`src/rtl/branch_cc_unit.sv`:
```
// Condition-code register plus ID-stage branch/CALL/JMPL resolution with SPARC delay-slot annulment.
// Optional macro CC_BYPASS_EN: forward EX flags to the branch instead of stalling on a CC hazard.
module branch_cc_unit #(
  parameter logic [3:0] CC_RESET = 4'b0000
) (
  input  logic       Clk,
  input  logic       R,
  input  logic       ID_B_instr,
  input  logic [3:0] ID_cond,
  input  logic       ID_29_a,
  input  logic       ID_Call_instr,
  input  logic       ID_jmpl_instr,
  input  logic       EX_modifyCC,
  input  logic [3:0] EX_cc_in,
  output logic [3:0] cc_q,
  output logic       carry_q,
  output logic [1:0] PC_sel,
  output logic       branch_taken,
  output logic       annul_slot,
  output logic       stall
);

  // annul_slot is a direct decode of state, so it doubles as the FSM debug view.
  typedef enum logic {NORMAL = 1'b0, ANNUL = 1'b1} state_t;

  state_t     state, state_nxt;
  logic [3:0] cc_eff;
  logic       flag_n, flag_z, flag_v, flag_c;
  logic       cond_base;
  logic       cond_true;

  always_ff @(posedge Clk) begin
    if (R) begin
      cc_q <= CC_RESET;
    end else if (EX_modifyCC) begin
      cc_q <= EX_cc_in;
    end
  end

  assign carry_q = cc_q[0];

`ifdef CC_BYPASS_EN
  assign cc_eff = EX_modifyCC ? EX_cc_in : cc_q;
  assign stall  = 1'b0;
`else
  assign cc_eff = cc_q;
  // One-cycle hold: the bubble guarantees EX_modifyCC is clear on the retry.
  assign stall  = ID_B_instr & EX_modifyCC & ~annul_slot;
`endif

  assign {flag_n, flag_z, flag_v, flag_c} = cc_eff;

  // cond[3] inverts the sense of the base test encoded in cond[2:0].
  always_comb begin
    cond_base = 1'b0;
    case (ID_cond[2:0])
      3'b000: cond_base = 1'b0;
      3'b001: cond_base = flag_z;
      3'b010: cond_base = flag_z | (flag_n ^ flag_v);
      3'b011: cond_base = flag_n ^ flag_v;
      3'b100: cond_base = flag_c | flag_z;
      3'b101: cond_base = flag_c;
      3'b110: cond_base = flag_n;
      3'b111: cond_base = flag_v;
      default: cond_base = 1'b0;
    endcase
  end

  assign cond_true = ID_cond[3] ^ cond_base;

  always_ff @(posedge Clk) begin
    if (R) begin
      state <= NORMAL;
    end else begin
      state <= state_nxt;
    end
  end

  always_comb begin
    state_nxt    = NORMAL;
    annul_slot   = (state == ANNUL);
    PC_sel       = 2'b00;
    branch_taken = 1'b0;
    if (!annul_slot && !stall) begin
      branch_taken = ID_B_instr & cond_true;
      if (ID_Call_instr) begin
        PC_sel = 2'b10;
      end else if (ID_jmpl_instr) begin
        PC_sel = 2'b11;
      end else if (ID_B_instr && cond_true) begin
        PC_sel = 2'b01;
      end
      // BA,a annuls its slot even though taken; other taken branches keep it.
      if (ID_B_instr && ID_29_a && ((ID_cond == 4'b1000) || !cond_true)) begin
        state_nxt = ANNUL;
      end
    end
  end

endmodule

```
`config.mk`:
```
export PLATFORM = ihp-sg13g2
export DESIGN_NAME = branch_cc_unit
export DESIGN_NICKNAME = d
export VERILOG_FILES = /design/src/rtl/branch_cc_unit.sv
export SDC_FILE = /design/constraint.sdc
export NUM_CORES = 1
export LEC_CHECK = 0
export ABC_AREA = 1
export BUFFER_PORTS_ARGS = -buffer_cell sg13g2_buf_2
export CELL_PAD_IN_SITES_DETAIL_PLACEMENT = 0
export CELL_PAD_IN_SITES_GLOBAL_PLACEMENT = 1
export CORE_AREA = 20 20 83 86
export CTS_CLUSTER_SIZE = 7
export DETAILED_ROUTE_END_ITERATION = 10
export DIE_AREA = 0 0 103 106
export PLACE_DENSITY_LB_ADDON = 0.15
export SETUP_SLACK_MARGIN = 0.1
export SLEW_MARGIN = 20
export SYNTH_ARGS = -nofsm -noshare
export SYNTH_HDL_FRONTEND = slang
export SYNTH_SLANG_ARGS = --single-unit
```
`constraint.sdc`:
```
create_clock -name Clk -period 1.1 [get_ports Clk]
set_input_delay 0.22 -clock Clk [delete_from_list [all_inputs] [get_ports Clk]]
set_output_delay 0.22 -clock Clk [all_outputs]
set_load 0.02 [all_outputs]
```
==> flow_summary.ini, run 1 <==
[job]
cap_viol_max_count = 0

[layout]
area_delta_synth_final_pct = 62.4
seq_area_um2 = 250
multi_input_area_um2 = 348
stdcell_count = 99
drive_gt1_share_pct = 41.4
final_cell_area_um2 = 1080
nets = 115
diodes = 0
fillers = 287

[worst_setup_path]
critPathKind = register to output port
critPathMaxStageDelay_ps = 200
critPathLaunchType = register
critPathMaxFanout = 3
slowest_stage = dfrbpq_2
critPathMostFrequentCell = nand2_2
worstPathArrival_ps = 1020
cp.required_ps = 880
path_cells = xnor2_1 -> nand2_1 -> nand2_2 -> nand2_2 -> nand2_2 -> nand2_2 -> nand2_2 -> nand3_1 -> a21oi_2 -> buf_8
endpoint_kind = output port
rrSetupSlack_ps = 160

[sta]
worstMarginPinSlew_ps = 148
clock_skew_ps = 5.28
relSlewSlack_pct = 94.1
fmax_ghz = 0.804
finalWorstSetupSlack_ps = -144
setup-violations-final = 2
fin_tns_setup_ps = -283
timing.final.crit_period_ps = 1240
rsz0062_at_grt = yes
finalHoldViolCount = 0
drv_fanout = 0
slew_violations = 0
fin_crit_sh_pct = 113

[logic_synthesis]
synth_comb_area_leader = simple AND/OR/NAND/NOR gates
synth_top_area_share_pct = 36.8
yosys.area_share.simple_pct = 24.0
ys_ff_latch = 5
ys_top_cells_by_area = dfrbpq_1 (37%), a21oi_1 (15%), inv_1 (9.8%), o21ai_1 (6.8%), nand2_2 (6.5%)
synthXorXnorAreaFrac_pct = 2.18
synth_cell_types = 16
ys.flop_type = dfrbpq_1
yosys-top-cells-count = inv_1 (12), a21oi_1 (11), dfrbpq_1 (5), nand2_1 (5), o21ai_1 (5)
synth_compound_area_share_pct = 23.4
synth_area_um2 = 666
synth_largest_area_cell = dfrbpq_1
synthMuxAreaShare_pct = 0
postSynthCellCount = 56
ys_seq_area_share_pct = 36.8
ys_warn_count = 1
syn_avg_cell_area_um2 = 11.9
yosysMostFrequentCell = inv_1

[clocking]
cts_tree = done
cts_made_buffers = 3
cts_hold_buf = 0
clockRootBuffer = buf_2
cts_max_level = 1
worstSkewPairLatency_ps = 140
clock-sinks = 5
cts.path.max_buffers = 2
clkTransAtPathRegs_ps = 40

[grt]
grt_pass1_wl_mm = 3.05
grt.total_usage_pct = 2.68
grt_max_degree = 8
grt_pass1_vias = 508
gr-total-overflow = 0
antenna_found_initial = 0

[route]
routed_via_density = 4.43
ant_nets = 0
wl_per_cell_um = 18.5
wirelength_mm = 1.83
vias = 439
firstDrtPassIters = 2
detail_route.drc_violations = 0
drtIter0Drc = 9

[die]
die_w_um = 103
num_io_pins = 25
num_tap_cells = 0
die_area_um2 = 10900
core_area_um2 = 3770
dieHeight_um = 106
start_util_pct = 17.6
rows = 16

[power]
p_leak_uw = 0.169
worst_ir_drop_vdd_uv = 2830
p_per_area_nw_per_um2 = 458

[hold_path]
min_path_type = input pin to register

[place]
port_buffers = 24
place.gp.congestion = 0.529
place_hpwl_mm = 1.60
placed_area_um2 = 992
place_inst = 93

[run_status]
status = finished with violations
violations = setup timing
-- cell usage in the layout (no fill, tap or decap) --
cell type,n
dfrbpq_2,3
dfrbpq_1,2
nand3_1,3
o21ai_1,5
inv_4,1
nand4_1,1
buf_2,25
a21oi_1,9
buf_1,12
nand2_1,4
tiehi,5
a22oi_1,1
buf_8,2
a21oi_2,2
inv_1,11
nor2_1,1
nor3_1,2
inv_2,2
nand2_2,5
xnor2_1,1
and2_1,1
nor2_2,1
-- kinds of logic after synthesis --
family	after synthesis
compound gates	17
xor+xnor	1
buf+inv	14
flops	5
other cells	1
simple gates	18
-- metrics by stage --
stage | hold slack, ps | setup WS (ps) | power (uW) | util (%)
5_1_grt | 241 | -251 | 524 | 28.7
6_report | 242 | -144 | 495 | 28.7
3_5_place_dp | 322 | -117 | 384 | 26.3
4_1_cts | 238 | -146 | 491 | 27.8
3_3_place_gp | 318 | -107 | 385 | 26.3
2_1_floorplan | 291 | 73.8 | 327 | -
-- power breakdown --
part / switching (uW) / total, uW / internal [uW]
Combinational: 68.6 / 129 / 60.6
Clock: 44.8 / 101 / 56.1
Sequential: 4.81 / 265 / 260
-- timing repair --
action,CTS,global route
endpoints found under the setup margin,2,3
pin swaps,2,2
gates resized for setup,2,4
setup buffers,1,1
-- worst paths after layout --
kind,endpoint,startpoint,depth (start not counted)
setup / recovery,PC_sel[0],cc_q[1],10
hold / removal,cc_q[3],EX_modifyCC,2
setup reg to reg,annul_slot,cc_q[1],11
hold reg to reg,cc_q[0],cc_q[0],2
-- sequential cells by signal (all words and copies together) (netlist names) --
signal and cells:
cc_q 4, annul_slot 1
-- critical path, delay by kind of cell, from the launching register on --
kind                      cells  cell delay [ps]
AOI/OAI and AO/OA             1              100
xor gates and xnor gates      1               90
buffers and inverters         1               90
DFF                           1              200
and+or+nand+nor               7              400
-- routing by layer --
layer	part of all wire (%)	vias up	routed length, um	global-route usage [%]
Metal1	-	265	-	-
Metal2	55	174	1010	7.08
Metal3	45	0	822	4.08
Metal4	0	0	0	0
Metal5	0	-	0	0
-- layout make-up --
type	instances	area share [%]
Clock inverter	1	0.503
Clock buffer	3	2.52
Inverter	13	7.38
Sequential cell	5	23.2
Tie cell	5	3.36
Timing Repair Buffer	36	30.9
Multi-Input combinational cell	36	32.2
Note: power is estimated with default switching activity, not from simulation.
==> inputs of run 2 (changes only) <==
Clock period 1.1 ns to 1.16 ns, I/O delays scaled along.
==> run 2 against run 1 <==
Compared with the run above:
- the flow still finishes with violations (setup timing)
- worst setup slack improved by 68 ps
- critical path type unchanged
- non-clock buffer count fell by 5
- critical path depth did not move
- count of clock-buffer cells in the layout did not move
- sequential cell count did not move
- critical endpoint unchanged
==> flow_summary.ini, run 2 (synthesis results as in run 1) <==
[worst_setup_path]
path_depth = 10
reg2reg_depth = 9
rr_startpoint = cc_q[1]
r2r_end = annul_slot
slowest_stage = dfrbpq_2
cp.required_ps = 930
critPathLaunchType = register
critPathMaxStageDelay_ps = 200
critPathMaxFanout = 3
critPathKind = register to output port
worstPathArrival_ps = 1000
endpoint_kind = output port
rrSetupSlack_ps = 220
critPathMostFrequentCell = nand2_2
critPathTopFamily = simple AND/OR/NAND/NOR gates
path_cells = xnor2_1 -> nand2_1 -> nand2_1 -> nand2_2 -> nand2_2 -> nand2_2 -> nand2_2 -> nand3_1 -> a21oi_1 -> buf_2
cp_num_buf_inv = 1

[clocking]
clockRootBuffer = buf_2
worstSkewPairLatency_ps = 150
cts_tree = done
cts.path.max_buffers = 2
cts_made_buffers = 3
clkTransAtPathRegs_ps = 40
clock-sinks = 5
cts_max_level = 1
cts_hold_buf = 0

[layout]
regMostFlops = cc_q
area_delta_synth_final_pct = 49.9
final_cell_mix = buf_2 (27), inv_1 (11), a21oi_1 (11)
diodes = 0
nets = 110
final_cell_area_um2 = 998
drive_gt1_share_pct = 39.4
final_util_pct = 26.4
largest_reg_flops = 4
layout_commonest_cell = buf_2
stdcell_count = 94
fillers = 292

[hold_path]
whs_endpoint = cc_q[3]
min_from = EX_modifyCC
hold_depth = 2
min_path_type = input pin to register

[place]
place.gp.congestion = 0.494
port_buffers = 24
place_inst = 88
placed_area_um2 = 942
place_hpwl_mm = 1.65

[route]
wl_per_cell_um = 19.7
wirelength_mm = 1.85
routed_via_density = 4.47
drtIter0Drc = 10
detail_route.drc_violations = 0
ant_nets = 0
firstDrtPassIters = 3
vias = 420

[power]
p_per_area_nw_per_um2 = 457
worst_ir_drop_vdd_uv = 2270
p_leak_uw = 0.173

[die]
num_io_pins = 25
die_w_um = 103
num_tap_cells = 0
start_util_pct = 17.6
core_area_um2 = 3770
dieHeight_um = 106
die_area_um2 = 10900
rows = 16

[sta]
setup-violations-final = 2
clock_skew_ps = 8.25
finalHoldViolCount = 0
rsz0062_at_grt = yes
drv_fanout = 0
finalWorstSetupSlack_ps = -76.2
relSlewSlack_pct = 93.7
slew_violations = 0
fin_tns_setup_ps = -140
fin_crit_sh_pct = 107
worstMarginPinSlew_ps = 158
hold_slack_ps = 258
fmax_ghz = 0.809
timing.final.crit_period_ps = 1240

[run_status]
status = finished with violations
violations = setup timing

[grt]
grt_pass1_vias = 459
gr-total-overflow = 0
grt_pass1_wl_mm = 2.90
grt.total_usage_pct = 2.59
grt_max_degree = 8
antenna_found_initial = 0

[job]
cap_viol_max_count = 0
[run 2: changes by cell type in the layout (fill, tap and decap cells not counted)]
cell	before	now
nand2_1	4	5
buf_8	2	0
a21oi_2	2	0
nand2_2	5	4
buf_1	12	7
buf_2	25	27
nor2_1	1	2
a21oi_1	9	11
nor2_2	1	0
[run 2: repair_timing]
item / CTS / global route
gates resized for setup: 4 / 1
endpoints found under the setup margin: 2 / 2
pin swaps: 2 / 2
setup buffers: 2 / 0
[run 2: metal layers]
metal | wire, um | GRT usage [%] | vias up
Metal1 | - | - | 254
Metal3 | 706 | 3.79 | 0
Metal2 | 1140 | 7.08 | 166
Metal5 | 0 | 0 | -
Metal4 | 0 | 0 | 0
[run 2: stage by stage]
| stage | setup WS [ps] | power, uW |
|---|---|---|
| detailed placement | -53.4 | 357 |
| floorplan | 63.8 | 306 |
| global placement | -51.0 | 357 |
| finish | -76.2 | 456 |
| global route | -192 | 484 |
| CTS | -102 | 461 |
[run 2: layout make-up]
cell class / instances / area, um2 / area share, %
clock inverters: 1 / 5.44 / 0.545
flip-flops and latches: 5 / 250 / 25.1
inverters: 13 / 79.8 / 8.00
multi-input cells: 36 / 330 / 33.1
repair buffers: 31 / 269 / 26.9
clock buffers: 3 / 27.2 / 2.73
tie cells: 5 / 36.3 / 3.64
[run 2: report_power, final]
part	switching, uW	total (uW)	internal (uW)
sequential	4.67	251	246
combinational	60.4	106	45.7
clock	45.8	99.3	53.3
[run 2: worst max path at each step]
| stage | startpoint | endpoint | slack [ps] |
|---|---|---|---|
| final | cc_q[1] | PC_sel[0] | -80 |
| after global routing | cc_q[1] | PC_sel[0] | -190 |
| after CTS | cc_q[1] | PC_sel[0] | -100 |
| after detailed placement | ID_cond[0] | PC_sel[0] | -50 |
| after global placement | ID_cond[2] | PC_sel[0] | -50 |
| after floorplan | cc_q[3] | PC_sel[0] | 60 |
[run 2: worst register-to-register path, stage delays in order, from the launching register on]
cell and delay, ps:
dfrbpq_2 200, xnor2_1 90, nand2_1 60, nand2_1 50, nand2_2 50, nand2_2 40, nand3_1 90, buf_1 90
and2_1 70, a21oi_1 70
==> inputs of run 3 (changes only) <==
Settings changed: REMOVE_ABC_BUFFERS from default to 1.
==> run 3 against run 2 <==
Compared with the run above:
- the flow still finishes with violations (setup timing)
- sequential cell count unchanged
- routed wire length up 2.8%
- register-to-register slack better by 30 ps
- sequential share of layout area down 0.23 points
- total power up 0.68%
- critical path depth unchanged
- sequential power about the same
- design area up 0.91%
- clock power about the same
- worst setup slack worse by 19 ps
- critical endpoint unchanged
- largest cell class unchanged
==> flow_summary.ini, run 3 (synthesis results as in run 1) <==
[grt]
grt_max_degree = 8
gr-total-overflow = 0
grt_pass1_vias = 451
antenna_found_initial = 0
grt.total_usage_pct = 2.53
grt_pass1_wl_mm = 2.85

[layout]
drive_gt1_share_pct = 41.5
multi_input_area_um2 = 339
largest_reg_flops = 4
seq_area_um2 = 250
nets = 110
layout_commonest_cell = buf_2
final_cell_mix = buf_2 (27), inv_1 (11), a21oi_1 (10)
regMostFlops = cc_q
area_delta_synth_final_pct = 51.2
diodes = 0
fillers = 278
final_cell_area_um2 = 1010

[place]
port_buffers = 24
place_ws_ps = -45.9
place_hpwl_mm = 1.63
placed_area_um2 = 949
place.gp.congestion = 0.489

[route]
drtIter0Drc = 14
ant_nets = 0
wl_per_cell_um = 20.2
wl_metal3_um = 662
wirelength_mm = 1.90
vias = 417
detail_route.drc_violations = 0
wl_metal2_mm = 1.24
routed_via_density = 4.44
firstDrtPassIters = 2
metal4WireLength_um = 0

[worst_setup_path]
worstPathArrival_ps = 1020
cp-startpoint = cc_q[1]
rrSetupSlack_ps = 250
critPathKind = register to output port
crit_end = PC_sel[0]
critPathLaunchType = register
r2r_end = annul_slot
cp.required_ps = 930
rr_startpoint = cc_q[1]
critPathMaxFanout = 3
endpoint_kind = output port
reg2reg_depth = 9

[sta]
rsz0062_at_grt = yes
fmax_ghz = 0.796
clock_skew_ps = 3.08
worstMarginPinSlew_ps = 143
drv_fanout = 0
finalHoldViolCount = 0
fin_crit_sh_pct = 108
finalWorstSetupSlack_ps = -95.5
setup-violations-final = 2
timing.final.crit_period_ps = 1260
relSlewSlack_pct = 94.3
slew_violations = 0
hold_slack_ps = 253

[die]
num_tap_cells = 0
die_w_um = 103
core_area_um2 = 3770
dieHeight_um = 106
start_util_pct = 17.6
rows = 16
num_io_pins = 25
die_area_um2 = 10900

[clocking]
clock-sinks = 5
worstSkewPairLatency_ps = 140
clkTransAtPathRegs_ps = 40
clockRootBuffer = buf_2
cts_max_level = 1
cts_hold_buf = 0
cts_made_buffers = 3
cts.path.max_buffers = 2
cts_tree = done

[power]
p_per_area_nw_per_um2 = 456
p_leak_uw = 0.175
worst_ir_drop_vdd_uv = 2860

[run_status]
violations = setup timing
status = finished with violations

[hold_path]
min_path_type = input pin to register
hold_depth = 2

[job]
cap_viol_max_count = 0
run 3: cell count changes in the layout (fill, tap and decap cells not counted):
cell	before	now
nand2_1	5	4
a21oi_2	0	1
a21oi_1	11	10
nand2_2	4	5
run 3: worst min-delay path by stage:
stage	from	endpoint	slack (ps)
after floorplan	EX_modifyCC	cc_q[3]	300
after global placement	cc_q[1]	cc_q[1]	330
after detailed placement	cc_q[1]	cc_q[1]	330
after CTS	EX_modifyCC	cc_q[3]	250
after global routing	ID_29_a	annul_slot	250
final	EX_modifyCC	cc_q[3]	250
run 3: metrics by stage:
step	utilization [%]	setup TNS [ps]	power, uW	cells
floorplan	-	0	305	59
global placement	25.1	-66.0	357	89
detailed placement	25.1	-83.6	357	89
CTS	26.4	-170	463	94
global route	26.7	-385	486	94
finish	26.7	-175	460	94
run 3: area by class of cell:
class                      instances  area share, %
clock buffer                       3           2.70
clock inverter                     1          0.541
inverter                          13           7.93
multi-input combinational         36           33.7
sequential                         5           24.9
tie                                5           3.60
timing repair buffer              31           26.7
run 3: worst max-delay path: stages (launching register included):
cell,delay [ps]
dfrbpq_2,200
xnor2_1,90
nand2_1,70
nand2_2,40
nand2_2,50
nand2_2,40
nand2_2,40
nand2_2,40
nand3_1,100
a21oi_1,100
buf_2,110
run 3: routing by layer:
metal   global-route usage, %  up-vias  share of wire [%]
Metal1                      -      255                  -
Metal4                      0        0                  0
Metal3                   3.26        0                 35
Metal5                      0        -                  0
Metal2                   7.54      162                 65
run 3: power breakdown:
group	internal [uW]	switching, uW
combinational	46.4	60.9
sequential	246	4.87
clock	53.4	47.5
total	346	113
run 3: what timing repair did:
action                     CTS  global route
gates resized for setup      5             2
pin swaps                    2             4
setup endpoints to repair    2             2
setup buffers                1             0
